### src/rtl/result_writeback_unit_pkg.sv
// Shared definitions for the result writeback sequencer: FSM encoding, flag bit positions,
// default widths and an index-width helper.
package result_writeback_unit_pkg;

  typedef enum logic [1:0] {
    StIdle    = 2'd0,
    StDrive   = 2'd1,
    StCapture = 2'd2
  } wb_state_e;

  localparam int unsigned FLAG_ZERO = 0;
  localparam int unsigned FLAG_NEG  = 1;

  localparam int unsigned DefaultDataW    = 8;
  localparam int unsigned DefaultFlagW    = 4;
  localparam int unsigned DefaultNumUnits = 4;
  localparam int unsigned DefaultNumRegs  = 4;

  // Index width for n entries, never below one bit.
  function automatic int unsigned idx_w(int unsigned n);
    return (n > 1) ? $clog2(n) : 1;
  endfunction

endpackage

### src/rtl/wb_regfile.sv
// Writeback register file: one synchronous write port, one combinational read port,
// asynchronous clear.
module wb_regfile
  import result_writeback_unit_pkg::*;
#(
  parameter int unsigned DATA_W   = DefaultDataW,
  parameter int unsigned NUM_REGS = DefaultNumRegs,
  localparam int unsigned AddrW   = idx_w(NUM_REGS)
) (
  input  logic              clk_i,
  input  logic              rst_ni,
  input  logic              we_i,
  input  logic [AddrW-1:0]  waddr_i,
  input  logic [DATA_W-1:0] wdata_i,
  input  logic [AddrW-1:0]  raddr_i,
  output logic [DATA_W-1:0] rdata_o
);

  logic [DATA_W-1:0] regs_q [NUM_REGS];
  logic [DATA_W-1:0] regs_d [NUM_REGS];

  always_comb begin
    regs_d = regs_q;
    if (we_i) regs_d[waddr_i] = wdata_i;
  end

  always_ff @(posedge clk_i or negedge rst_ni) begin
    if (!rst_ni) begin
      for (int i = 0; i < int'(NUM_REGS); i++) regs_q[i] <= '0;
    end else begin
      regs_q <= regs_d;
    end
  end

  // No write bypass: a read of the address being written returns the old value.
  assign rdata_o = regs_q[raddr_i];

endmodule

### src/rtl/result_writeback_unit.sv
// Sequences one tri-state functional unit onto the result/flag buses per request and writes
// the sampled values back into the register file and status register.
module result_writeback_unit
  import result_writeback_unit_pkg::*;
#(
  parameter int unsigned DATA_W    = DefaultDataW,
  parameter int unsigned FLAG_W    = DefaultFlagW,
  parameter int unsigned NUM_UNITS = DefaultNumUnits,
  parameter int unsigned NUM_REGS  = DefaultNumRegs,
  localparam int unsigned UnitW    = idx_w(NUM_UNITS),
  localparam int unsigned RegW     = idx_w(NUM_REGS)
) (
  input  logic                 clock,
  input  logic                 nreset,
  input  logic                 req_valid,
  output logic                 req_ready,
  input  logic [UnitW-1:0]     req_unit,
  input  logic [RegW-1:0]      req_dest,
  input  logic                 req_flag_we,
  output logic [NUM_UNITS-1:0] unit_oe,
  input  logic [DATA_W-1:0]    result_bus,
  input  logic [FLAG_W-1:0]    flags_bus,
  input  logic [RegW-1:0]      rd_addr,
  output logic [DATA_W-1:0]    rd_data,
  output logic [FLAG_W-1:0]    status_flags,
  output logic                 done,
  output logic                 error
);

  wb_state_e            state_q, state_d;
  logic [RegW-1:0]      dest_q, dest_d;
  logic                 flag_we_q, flag_we_d;
  logic                 unit_ok_q, unit_ok_d;
  logic [NUM_UNITS-1:0] unit_oe_q, unit_oe_d;
  logic [FLAG_W-1:0]    status_q, status_d;
  logic                 done_q, done_d;
  logic                 error_q, error_d;
  logic                 reg_we;

  always_comb begin
    state_d   = state_q;
    dest_d    = dest_q;
    flag_we_d = flag_we_q;
    unit_ok_d = unit_ok_q;
    unit_oe_d = unit_oe_q;
    status_d  = status_q;
    done_d    = 1'b0;
    error_d   = 1'b0;
    reg_we    = 1'b0;
    unique case (state_q)
      StIdle: begin
        unit_oe_d = '0;
        if (req_valid) begin
          dest_d    = req_dest;
          flag_we_d = req_flag_we;
          unit_ok_d = 32'(req_unit) < NUM_UNITS;
          // Out-of-range index matches no bit, so an invalid unit is never enabled.
          for (int unsigned i = 0; i < NUM_UNITS; i++) begin
            unit_oe_d[i] = (32'(req_unit) == i);
          end
          state_d = StDrive;
        end
      end
      StDrive: state_d = StCapture;
      StCapture: begin
        state_d   = StIdle;
        unit_oe_d = '0;
        done_d    = 1'b1;
        error_d   = !unit_ok_q;
        reg_we    = unit_ok_q;
        if (unit_ok_q && flag_we_q) status_d = flags_bus;
      end
      default: begin
        state_d   = StIdle;
        unit_oe_d = '0;
      end
    endcase
  end

  always_ff @(posedge clock or negedge nreset) begin
    if (!nreset) begin
      state_q   <= StIdle;
      dest_q    <= '0;
      flag_we_q <= 1'b0;
      unit_ok_q <= 1'b0;
      unit_oe_q <= '0;
      status_q  <= '0;
      done_q    <= 1'b0;
      error_q   <= 1'b0;
    end else begin
      state_q   <= state_d;
      dest_q    <= dest_d;
      flag_we_q <= flag_we_d;
      unit_ok_q <= unit_ok_d;
      unit_oe_q <= unit_oe_d;
      status_q  <= status_d;
      done_q    <= done_d;
      error_q   <= error_d;
    end
  end

  wb_regfile #(
    .DATA_W  (DATA_W),
    .NUM_REGS(NUM_REGS)
  ) u_regfile (
    .clk_i  (clock),
    .rst_ni (nreset),
    .we_i   (reg_we),
    .waddr_i(dest_q),
    .wdata_i(result_bus),
    .raddr_i(rd_addr),
    .rdata_o(rd_data)
  );

  assign req_ready    = (state_q == StIdle);
  assign unit_oe      = unit_oe_q;
  assign status_flags = status_q;
  assign done         = done_q;
  assign error        = error_q;

endmodule

### config.mk
export PLATFORM = ihp-sg13g2
export DESIGN_NAME = result_writeback_unit
export DESIGN_NICKNAME = d
export VERILOG_FILES = /design/src/rtl/result_writeback_unit_pkg.sv /design/src/rtl/wb_regfile.sv /design/src/rtl/result_writeback_unit.sv
export SDC_FILE = /design/constraint.sdc
export NUM_CORES = 1
export LEC_CHECK = 0
export BUFFER_PORTS_ARGS = -buffer_cell sg13g2_buf_2
export CELL_PAD_IN_SITES_DETAIL_PLACEMENT = 0
export CELL_PAD_IN_SITES_GLOBAL_PLACEMENT = 1
export CORE_ASPECT_RATIO = 1.1
export CORE_MARGIN = 30
export CORE_UTILIZATION = 46
export CTS_CLUSTER_DIAMETER = 200
export DETAILED_ROUTE_END_ITERATION = 16
export PLACE_DENSITY_LB_ADDON = 0.1
export SYNTH_ARGS = -nofsm -noshare
export SYNTH_HDL_FRONTEND = slang
export SYNTH_SLANG_ARGS = --single-unit
### constraint.sdc
create_clock -name clock -period 1.4 [get_ports clock]
set_clock_uncertainty 0.15 [all_clocks]
set_input_delay 0.28 -clock clock [delete_from_list [all_inputs] [get_ports clock]]
set_output_delay 0.28 -clock clock [all_outputs]
set_load 0.02 [all_outputs]
# Word-level counts from Yosys, hierarchy flattened
# Index checks and enable logic that the tools add are counted.
# Widths: inputs -> output; s select.
[word_totals] regBits=48 latchBits=0 mem_bits_rw=0 mem_bits_ro=0 in_bits=22 output_inout_bits=19 word_cells=43 memories=0
[classes] n_addsub=0 mul=0 div=0 n_lt_le_gt_ge=3 eq_ne=6 n_shift=0 mux=13 n_bitwise=2 n_reduce_logical=7
[op_table] operator="$bwmux 32" n=1
[op_table] operator="$mux 8" n=3
[op_table] operator="$bmux 8 s2" n=1
[op_table] operator="$demux 8 s2" n=1
[op_table] operator="$pmux 4 s2" n=1
[op_table] operator="$eq 2x2->1 const B" n=3
[op_table] operator="$ge 3x3->1 const B" n=2
[op_table] operator="$not 2->3" n=2
[op_table] operator="$eq 2x1->1 const B" n=2
[op_table] operator="$logic_not 2->1" n=2
[op_table] operator="$mux 4" n=1
[op_table] operator="$pmux 2 s2" n=1
[op_table] operator="$reduce_and 2->1" n=2
[op_table] operator="$lt 3x1->1 const B" n=1
[op_table] operator="$mux 1" n=3
[op_table] operator="$logic_and 1x1->1" n=2
[op_table] operator="$mux 2" n=1
[op_table] operator="$ne 2x2->1 const B" n=1
[op_table] operator="$logic_not 1->1" n=1

# Logic depth before layout (Yosys ltp)
# Gate-level depths: netlist of run 1.
[logic_depth] word_depth=6 mapped_depth=4 ltp_nobuf=3

# Cells and area by module
# From an unflattened synthesis of run 1, not the netlist that was laid out.
[unflattened] hier_cells=127 area_unflattened_um2=3668.6
[by_module_without_submodules] module="wb_regfile" n_inst=1 cells_per_inst=82 area_each_um2=2554.7 seq_area_each_um2=1567.6
[by_module_without_submodules] module="result_writeback_unit" n_inst=1 cells_per_inst=45 area_each_um2=1113.9 seq_area_each_um2=783.8

# Worst setup path before layout of run 1
# Ideal clock, no wire load.
[synth_path] kind="input -> output" start="input port rd_addr[0]" end="output port rd_data[0]" arrival_time_ps=768 required_ps=970 path_slack_ps=202 path_stages=2 path_buffers=1 cell_sequence="buf_2 -> mux4_1"
[synth_via] elab_chain_len=4
[synth_lines] element="start, declared" line="result_writeback_unit.sv:23" text="input logic [RegW-1:0] rd_addr,"
[synth_lines] element="$not 2->3 (implied by the code)" line="wb_regfile.sv:36" text="assign rdata_o = regs_q[raddr_i];"
[synth_lines] element="$bmux 8 s2" line="wb_regfile.sv:36"
[synth_lines] element="$mux 8 (implied by the code) (2 in a row)" line="wb_regfile.sv:36"
[synth_lines] element="end, declared" line="result_writeback_unit.sv:24" text="output logic [DATA_W-1:0] rd_data,"
# No other way between the ends. The select of a mux whose other input is x is not followed.

# Worst setup path after layout of run 1
[layout_path] start="input port rd_addr[0]" end="output port rd_data[3]"
# The elaborated chain is that of the path after synthesis.

==> results of run 1 <==
[logic make-up after synthesis]
family | synth area share (%)
flip-flops | 64.4
buffers and inverters | 1.44
AND/OR/NAND/NOR | 5.37
AO/OA/AOI/OAI | 0.995
multiplexers | 27.7
[critical path: stages]
cell	delay [ps]
buf_2	190
mux4_1	280
buf_2	100
[path summary, 6_finish.rpt]
path                                                     to  slack, ps  depth (start not counted)
max                                              rd_data[3]        110                          3
min in group asynchronous            state_q[1]$_DFFE_PN0P_        130                          1
min                                  unit_oe[0]$_DFFE_PN0N_         70                          2
min reg2reg                                 error$_DFF_PN0_        120                          1
max reg2reg                u_regfile.regs_q[25]$_DFFE_PN0P_        180                          5
max in group asynchronous  u_regfile.regs_q[24]$_DFFE_PN0P_        630                          3
[synthesized netlist by cell type]
cell type and number:
buf_1 1, nand2b_1 2, mux4_1 8, o21ai_1 4, nand3b_1 2, mux2_1 39
inv_1 4, dfrbpq_1 48, nor3_2 4, nor2_1 2, nor2b_1 3, buf_2 1
nand3_1 1, nand2_1 5, buf_4 1
[cell type report]
class                           instances  area (sq um)
Multi-Input combinational cell         70          1240
Clock buffer                            9           131
Fill cell                             400          3400
Inverter                                4          21.8
Sequential cell                        48          2350
Timing Repair Buffer                   54           513
[per-stage QoR]
| step | worst slack [ps] | cells | utilization, % | hold slack (ps) |
|---|---|---|---|---|
| after floorplan | 202 | 125 | - | 86.9 |
| after detailed placement | 90.7 | 176 | 53.9 | 110 |
| after global routing | 74.2 | 185 | 55.6 | 51.0 |
| final | 108 | 185 | 55.6 | 67.2 |
| after CTS | 90.7 | 185 | 55.6 | 52.4 |
| after global placement | 96.8 | 176 | 53.9 | 108 |
[sequential cells by signal, summed over array words and instances, names as in the netlist]
signal and count:
state_q 2, u_regfile.regs_q 32, done 1, unit_ok_q 1, unit_oe 4, dest_q 2, error 1, status_flags 4
flag_we_q 1
[layer usage]
layer	track usage, %	share of wire [%]	vias up
Metal2	10.4	56	538
Metal4	0	0.16	0
Metal1	-	-	623
Metal3	6.27	44	4
Metal5	0	0	-
[report_power, final]
part           internal (mW)  total (mW)  switching, mW
clock network          0.236       0.518          0.281
logic                  0.501       0.829          0.329
registers               2.58        2.77          0.191
total                   3.32        4.12          0.801
==> metrics, run 1 <==
status completed; final setup TNS 0 ps; global-route wire length before repair 9620 um; Final Max Slew Viols 0; FMAX 0.774 GHz; diodes inserted 0; CTS Sinks 48; nets 209; CP Launch Type input port; drt initial violations 42; vias in the first global route 1362; Placed Area 4130 sq um; Hold Crit Class input port to flip-flop; residual DRC count 0; Mean Syn Cell Area 29.2 sq um; Synth area leaders dfrbpq_1 (64%), mux2_1 (19%), mux4_1 (8.4%); Post-Synthesis Cell Area 3650 sq um; Overflow after GRT 0; maximum vdd drop 6.95 mV; Initial Util 47.6%; crit path launch rd_addr[0]; WL/cell 34.7 um; commonest non-fill, non-tap cell in the layout dfrbpq_1; CP Class input port to primary output; PortBufs 40; Die W 145 um; final hold vios 0; Syn-to-layout area delta 16.8%; Post-Syn Nets 147; Reg clk slew, reported paths 40 ps; Worst-Margin Slew 237 ps; Hold Startpoint req_unit[0]; headroom to the max-slew limit 90.6%; Routed WL 6420 um; Total Power 4.12 mW; worst skew pair latency 230 ps; tap cell count 0; drt first pass iters 4; Via density 6.30; largest net degree at the start of global routing 9; max-fanout violation count 0; period utilization 92.3%; clock root cell buf_4; H-tree Lvls 3; Setup violations, final 0; # IOs 41; Core Rows 24; Final ANT Viol Nets 0; Critical Path AT 860 ps; area share of the largest cell type after synthesis 64.4%; worst r2r src state_q[1]$_DFFE_PN0P_; PD cells 967 nW/um^2; final worst path period need 1290 ps; DIE HEIGHT 153 um; CP Max Fanout 8; Mapped Cells 125; initial antenna violation count 0; Core ar. 7660 sq um; Die Area 22200 sq um; DR WL Metal3 2820 um; LEAKAGE 240 nW; Inserted Clock Buffers 9; area leader, netlist dfrbpq_1; Worst Path Required 970 ps; Yosys cell types 15; most frequent cells in the layout dfrbpq_1 (48), buf_2 (45), mux2_1 (39); fraction of final layout cells sized beyond drive strength 1 33.0%; wire length on Metal2 3590 um; DP HPWL 5080 um; clock buffer depth 2; CTS hold repair buffers 0; RePlAce Congestion 0.512; postcts setup bufs 0; post-cts resize count 0; #FFs+latches synth 48; Max Cap Viol 0; Crit. End Element primary output; yosys warns 1; Metal4 Routed Length 10 um; RSZ-0062 raised after global routing false; gr usage total 4.05%; post-route cell area 4260 sq um; sequential fraction of the synthesis area 64.4%; TritonCTS clock tree built; total vias in the final route 1165
Note: power is estimated with default switching activity, not from simulation.
==> inputs of run 2 (changes only) <==
--- a/config.mk
+++ b/config.mk
@@ -6,14 +6,12 @@
 export NUM_CORES = 1
 export LEC_CHECK = 0
 export BUFFER_PORTS_ARGS = -buffer_cell sg13g2_buf_2
-export CELL_PAD_IN_SITES_DETAIL_PLACEMENT = 0
-export CELL_PAD_IN_SITES_GLOBAL_PLACEMENT = 1
 export CORE_ASPECT_RATIO = 1.1
 export CORE_MARGIN = 30
-export CORE_UTILIZATION = 46
+export CORE_UTILIZATION = 54
 export CTS_CLUSTER_DIAMETER = 200
 export DETAILED_ROUTE_END_ITERATION = 16
-export PLACE_DENSITY_LB_ADDON = 0.1
+export PLACE_DENSITY = 0.8
 export SYNTH_ARGS = -nofsm -noshare
 export SYNTH_HDL_FRONTEND = slang
 export SYNTH_SLANG_ARGS = --single-unit
==> metrics, run 2 (synthesized netlist as in run 1, its figures left out) <==
Hold Startpoint req_unit[0]; Worst Path Required 970 ps (about the same); max-fanout violation count 0 (unchanged); R2R depth 5 (unchanged); most flop-heavy register u_regfile.regs_q; Worst-Margin Slew 228 ps (-8.44 ps); fraction of final layout cells sized beyond drive strength 1 30.3% (-2.7 points); DIE HEIGHT 146 um (-4.7%); Largest register FFs 32 (unchanged); drt initial violations 51 (+21%); drt first pass iters 4 (unchanged); total vias in the final route 1197 (+2.7%); maximum vdd drop 6.00 mV (-14%); Core Rows 22 (-8.3%); Total Power 4.13 mW (+0.13%); fill count 316 (-21%); CP cell instances buf_2 > mux4_1 > buf_2; diodes inserted 0 (unchanged); Setup violations, final 0 (unchanged); RSZ-0062 raised after global routing false; most frequent cells in the layout dfrbpq_1 (48), buf_2 (44), mux2_1 (39); CP top delay family buffers and inverters; Inserted Clock Buffers 9 (unchanged); PD cells 973 nW/um^2 (+0.60%); crit path launch rd_addr[0]; CP Class input port to primary output; worst r2r src state_q[0]$_DFFE_PN0P_; pre-CTS WS 95.5 ps (+4.76 ps); vias in the first global route 1364 (+0.15%); postcts setup bufs 0 (unchanged); Final Non-Filler Cells 188 (+1.6%); Routed WL 6370 um (-0.65%); LEAKAGE 163 nW (-32%); Max stage delay on crit path 290 ps (about the same); Syn-to-layout area delta 16.3%; Crit. path cell count 3 (unchanged); r2r endpoint u_regfile.regs_q[9]$_DFFE_PN0P_; Placed Area 4110 sq um (-0.48%); initial antenna violation count 0 (unchanged); worst skew pair latency 230 ps (about the same); Critical Path AT 880 ps (+20 ps); Overflow after GRT 0 (unchanged); most used cell, CP buf_2; TritonCTS clock tree built; Metal4 Routed Length 49 um (+390%); Final Max Slew Viols 0 (unchanged); CTS Sinks 48 (unchanged); headroom to the max-slew limit 90.9% (+0.34 points); post-cts resize count 0 (unchanged); WL/cell 33.9 um (-2.2%); uppermost layer routed Metal4; wire length on Metal2 3150 um (-12%); # IOs 41 (unchanged); PortBufs 40 (unchanged); final worst path period need 1310 ps (+20.6 ps); Crit. End Element primary output; largest net degree at the start of global routing 9 (unchanged); H-tree Lvls 3 (unchanged); gr usage total 4.44% (+0.39 points); Via density 6.37 (+1.1%); CP Launch Type input port; status completed; Die Area 20200 sq um (-9.0%); period utilization 93.8% (+1.5 points); RePlAce Congestion 0.557 (+8.8%); residual DRC count 0 (unchanged); DP HPWL 4980 um (-2.0%); Max Cap Viol 0 (unchanged); Initial Util 56.4% (+8.8 points); Placed Instances 179 (+1.7%); commonest non-fill, non-tap cell in the layout dfrbpq_1; clock root cell buf_4; FMAX 0.762 GHz (-1.6%); Die W 138 um (-4.5%); Critical-path top delay cell mux4_1; Buf/Inv on CP 2 (unchanged); Reg clk slew, reported paths 40 ps (about the same); post-route cell area 4240 sq um (-0.47%); Core ar. 6470 sq um (-16%); clock buffer depth 2 (unchanged); DR WL Metal3 3180 um (+13%); Hold Crit Class input port to flip-flop; global-route wire length before repair 9770 um (+1.6%); CTS hold repair buffers 0 (unchanged); nets 212 (+1.4%); tap cell count 0 (unchanged); flop2flop setup slack 150 ps (-30 ps); final setup TNS 0 ps (unchanged); Final ANT Viol Nets 0 (unchanged); Worst Setup EP rd_data[0]; CP Max Fanout 8 (unchanged); Final WS setup 87.0 ps (-20.6 ps); final hold vios 0 (unchanged)
## run 2: stage by stage
step / utilization, % / hold WS (ps)
6_report: 65.6 / 56.2
2_1_floorplan: - / 86.9
4_1_cts: 65.6 / 47.7
3_3_place_gp: 63.6 / 115
3_5_place_dp: 63.6 / 113
5_1_grt: 65.6 / 41.8
## run 2: cell type report
type	count	area [sq um]	area share, %
sequential	48	2350	55.4
timing repair buffer	57	494	11.6
inverter	4	21.8	0.513
multi-input combinational	70	1240	29.3
clock buffer	9	131	3.08
## run 2: per-layer routing
metal   up-vias  GRT usage (%)
Metal4        0              0
Metal3        8           7.67
Metal1      632              -
Metal5        -              0
Metal2      557           10.4
## run 2: how the worst min path moves through the flow
stage / endpoint / slack (ps) / depth (start not counted)
6_report: unit_oe[0]$_DFFE_PN0N_ / 60 / 2
5_1_grt: unit_oe[0]$_DFFE_PN0N_ / 40 / 2
4_1_cts: unit_oe[0]$_DFFE_PN0N_ / 50 / 2
3_5_place_dp: error$_DFF_PN0_ / 110 / 1
3_3_place_gp: error$_DFF_PN0_ / 120 / 1
2_1_floorplan: error$_DFF_PN0_ / 90 / 1
## run 2: where the power goes
| group | switching [mW] | internal [mW] |
|---|---|---|
| clock | 0.280 | 0.236 |
| sequential | 0.193 | 2.58 |
| combinational | 0.339 | 0.495 |
| total | 0.812 | 3.31 |
==> inputs of run 3 (changes only) <==
--- a/config.mk
+++ b/config.mk
@@ -5,13 +5,14 @@
 export SDC_FILE = /design/constraint.sdc
 export NUM_CORES = 1
 export LEC_CHECK = 0
+export ABC_AREA = 1
 export BUFFER_PORTS_ARGS = -buffer_cell sg13g2_buf_2
 export CORE_ASPECT_RATIO = 1.1
 export CORE_MARGIN = 30
-export CORE_UTILIZATION = 54
+export CORE_UTILIZATION = 55
 export CTS_CLUSTER_DIAMETER = 200
 export DETAILED_ROUTE_END_ITERATION = 16
-export PLACE_DENSITY = 0.8
+export PLACE_DENSITY = 0.78
 export SYNTH_ARGS = -nofsm -noshare
 export SYNTH_HDL_FRONTEND = slang
 export SYNTH_SLANG_ARGS = --single-unit
==> metrics, run 3 <==
switching share of power 22.7% (+3.0 points); postcts setup bufs 0 (unchanged); most flop-heavy register u_regfile.regs_q; Die W 141 um (+1.9%); maximum vdd drop 8.83 mV (+47%); PD cells 885 nW/um^2 (-9.0%); period utilization 92.2% (-1.6 points); Syn-to-layout area delta 15.9%; Mapped Cells 245 (+96%); area share of the largest cell type after synthesis 59.3% (-5.1 points); DP HPWL 6150 um (+24%); clock root cell buf_4; Via density 5.72 (-10%); nets 331 (+56%); RSZ-0062 raised after global routing false; R2R depth 5 (unchanged); Routed WL 7560 um (+19%); fill count 367 (+16%); hold-critical path depth 3 (+1); drt first pass iters 4 (unchanged); Core ar. 7010 sq um (+8.4%); yosys warns 1 (unchanged); final worst path period need 1290 ps (-22.2 ps); largest net degree at the start of global routing 9 (unchanged); Max stage delay on crit path 140 ps (-150 ps); crit path launch rd_addr[0]; Core Rows 23 (+4.5%); Int Pwr 3.14 mW (-5.1%); Sw Pwr 925 uW (+14%); Worst-Margin Slew 338 ps (+110 ps); total vias in the final route 1756 (+47%); diodes inserted 0 (unchanged); prevailing post-synth register cell dfrbpq_1; clock share of power 12.6% (about the same); most common cell in the netlist nand2_1; fraction of final layout cells sized beyond drive strength 1 21.8% (-8.5 points); CTS Sinks 48 (unchanged); #FFs+latches synth 48 (unchanged); Overflow after GRT 0 (unchanged); Post-Synthesis Cell Area 3960 sq um (+8.7%); Crit. End Element primary output; CP Max Fanout 8 (unchanged); combinational power share 18.6% (-1.6 points); Mean Syn Cell Area 16.2 sq um (-45%); most frequent cells in the layout nand2_1 (65), dfrbpq_1 (48), buf_2 (46); part of the power in registers 68.8% (+1.5 points); flop2flop setup slack 190 ps (+40 ps); post-cts resize count 0 (unchanged); Post-Syn Nets 267 (+82%); max-fanout violation count 0 (unchanged); Initial Util 56.5% (+0.12 points); Final ANT Viol Nets 0 (unchanged); residual DRC count 0 (unchanged); FMAX 0.775 GHz (+1.7%); Largest register FFs 32 (unchanged); Inserted Clock Buffers 9 (unchanged); vias in the first global route 1742 (+28%); CTS hold repair buffers 0 (unchanged); tap cell count 0 (unchanged); Reg clk slew, reported paths 40 ps (about the same); Post-synth top cells nand2_1 (65), dfrbpq_1 (48), inv_1 (27); global-route wire length before repair 11500 um (+17%); worst skew pair latency 230 ps (about the same); drt initial violations 80 (+57%); # IOs 41 (unchanged); Max Cap Viol 0 (unchanged); gr usage total 5.05% (+0.61 points); final hold vios 0 (unchanged); commonest non-fill, non-tap cell in the layout nand2_1; area leader, netlist dfrbpq_1; Die Area 21000 sq um (+3.8%); sequential fraction of the synthesis area 59.3% (-5.1 points); Critical-path top delay cell buf_2; status completed; clock buffer depth 2 (unchanged); Placed Area 4470 sq um (+8.6%); Final Max Slew Viols 0 (unchanged); headroom to the max-slew limit 86.5% (-4.4 points); Setup violations, final 0 (unchanged); final setup TNS 0 ps (unchanged); CP Launch Type input port; LEAKAGE 175 nW (+7.3%); most used cell, CP buf_2; Yosys cell types 21 (+6); Synth area leaders dfrbpq_1 (59%), nand2_1 (12%), a21oi_1 (5.0%); CP Class input port to primary output; CP cell instances buf_2 > buf_2 > buf_8 > a21oi_1 > a22oi_1 > buf_2; initial antenna violation count 0 (unchanged); H-tree Lvls 3 (unchanged); worst r2r src unit_ok_q$_DFFE_PN0P_; Worst Hold Endpoint flag_we_q$_DFFE_PN0P_; WL/cell 24.6 um (-27%); register area 2350 sq um (unchanged); Hold Startpoint req_flag_we; RePlAce Congestion 0.518 (-7.0%); r2r endpoint u_regfile.regs_q[25]$_DFFE_PN0P_; Critical Path AT 860 ps (-20 ps); area of the multi-input gates 1320 sq um (+6.0%); Hold Crit Class input port to flip-flop; post-route cell area 4600 sq um (+8.3%); TritonCTS clock tree built; Worst Path Required 970 ps (about the same); Min Hold Slack 60.1 ps (+3.85 ps); DIE HEIGHT 149 um (+1.9%); PortBufs 40 (unchanged)
[run 3: cell types whose count changed after synthesis, sizes merged, moves of 11 or more]
cell | before | now
nand3 | 1 | 21
a21oi | 0 | 23
inv | 4 | 29
nor2 | 2 | 13
o21ai | 4 | 20
nand2 | 5 | 66
mux2 | 39 | 0
[run 3: stage by stage]
stage               cells  power [mW]  setup slack [ps]  utilization (%)
global route          307        4.27              52.7             65.6
detailed placement    298        3.59               112             63.7
finish                307        4.07               109             65.6
CTS                   307        4.10               109             65.6
global placement      298        3.55               133             63.7
floorplan             245        3.24               110                -
[run 3: how the worst max path moves through the flow]
stage,depth (start not counted),to,slack (ps)
2_1_floorplan,5,rd_data[5],110
3_3_place_gp,6,rd_data[5],130
3_5_place_dp,6,rd_data[7],110
4_1_cts,6,rd_data[7],110
5_1_grt,5,u_regfile.regs_q[13]$_DFFE_PN0P_,50
6_report,6,rd_data[7],110
[run 3: area by class of cell]
class,count,share of cell area [%]
sequential,48,51.2
multi-input combinational,157,28.7
timing repair buffer,64,13.7
inverter,29,3.59
clock buffer,9,2.84
[run 3: critical path, delay by kind of cell]
| family | cells | cell delay [ps] |
|---|---|---|
| AOI/OAI and AO/OA | 2 | 150 |
| buffers and inverters | 4 | 430 |
[run 3: per-layer routing]
metal   wire length, um  up-vias  track usage (%)  part of all wire (%)
Metal5                0        -                0                     0
Metal4              134        0                0                   1.8
Metal3             3400       29             7.78                    45
Metal2             4030      765             13.0                    53
Metal1                -      962                -                     -
[run 3: kinds of logic (layout without fill, tap and decap cells)]
| logic type | count (synthesis) | after routing | synth area share, % |
|---|---|---|---|
| AND/OR/NAND/NOR | 106 | 106 | 21.1 |
| buffers and inverters | 40 | 102 | 7.41 |
| flip-flops | 48 | 48 | 59.3 |
| AO/OA/AOI/OAI | 51 | 51 | 12.2 |
[run 3: power by group through the flow]
| stage | sequential, mW | combinational (mW) | clock [mW] |
|---|---|---|---|
| after CTS | 2.80 | 0.769 | 0.530 |
| after global routing | 2.84 | 0.859 | 0.571 |
| after detailed placement | 2.82 | 0.765 | 0 |
| after global placement | 2.81 | 0.736 | 0 |
| final | 2.80 | 0.758 | 0.512 |
| after floorplan | 2.77 | 0.466 | 0 |
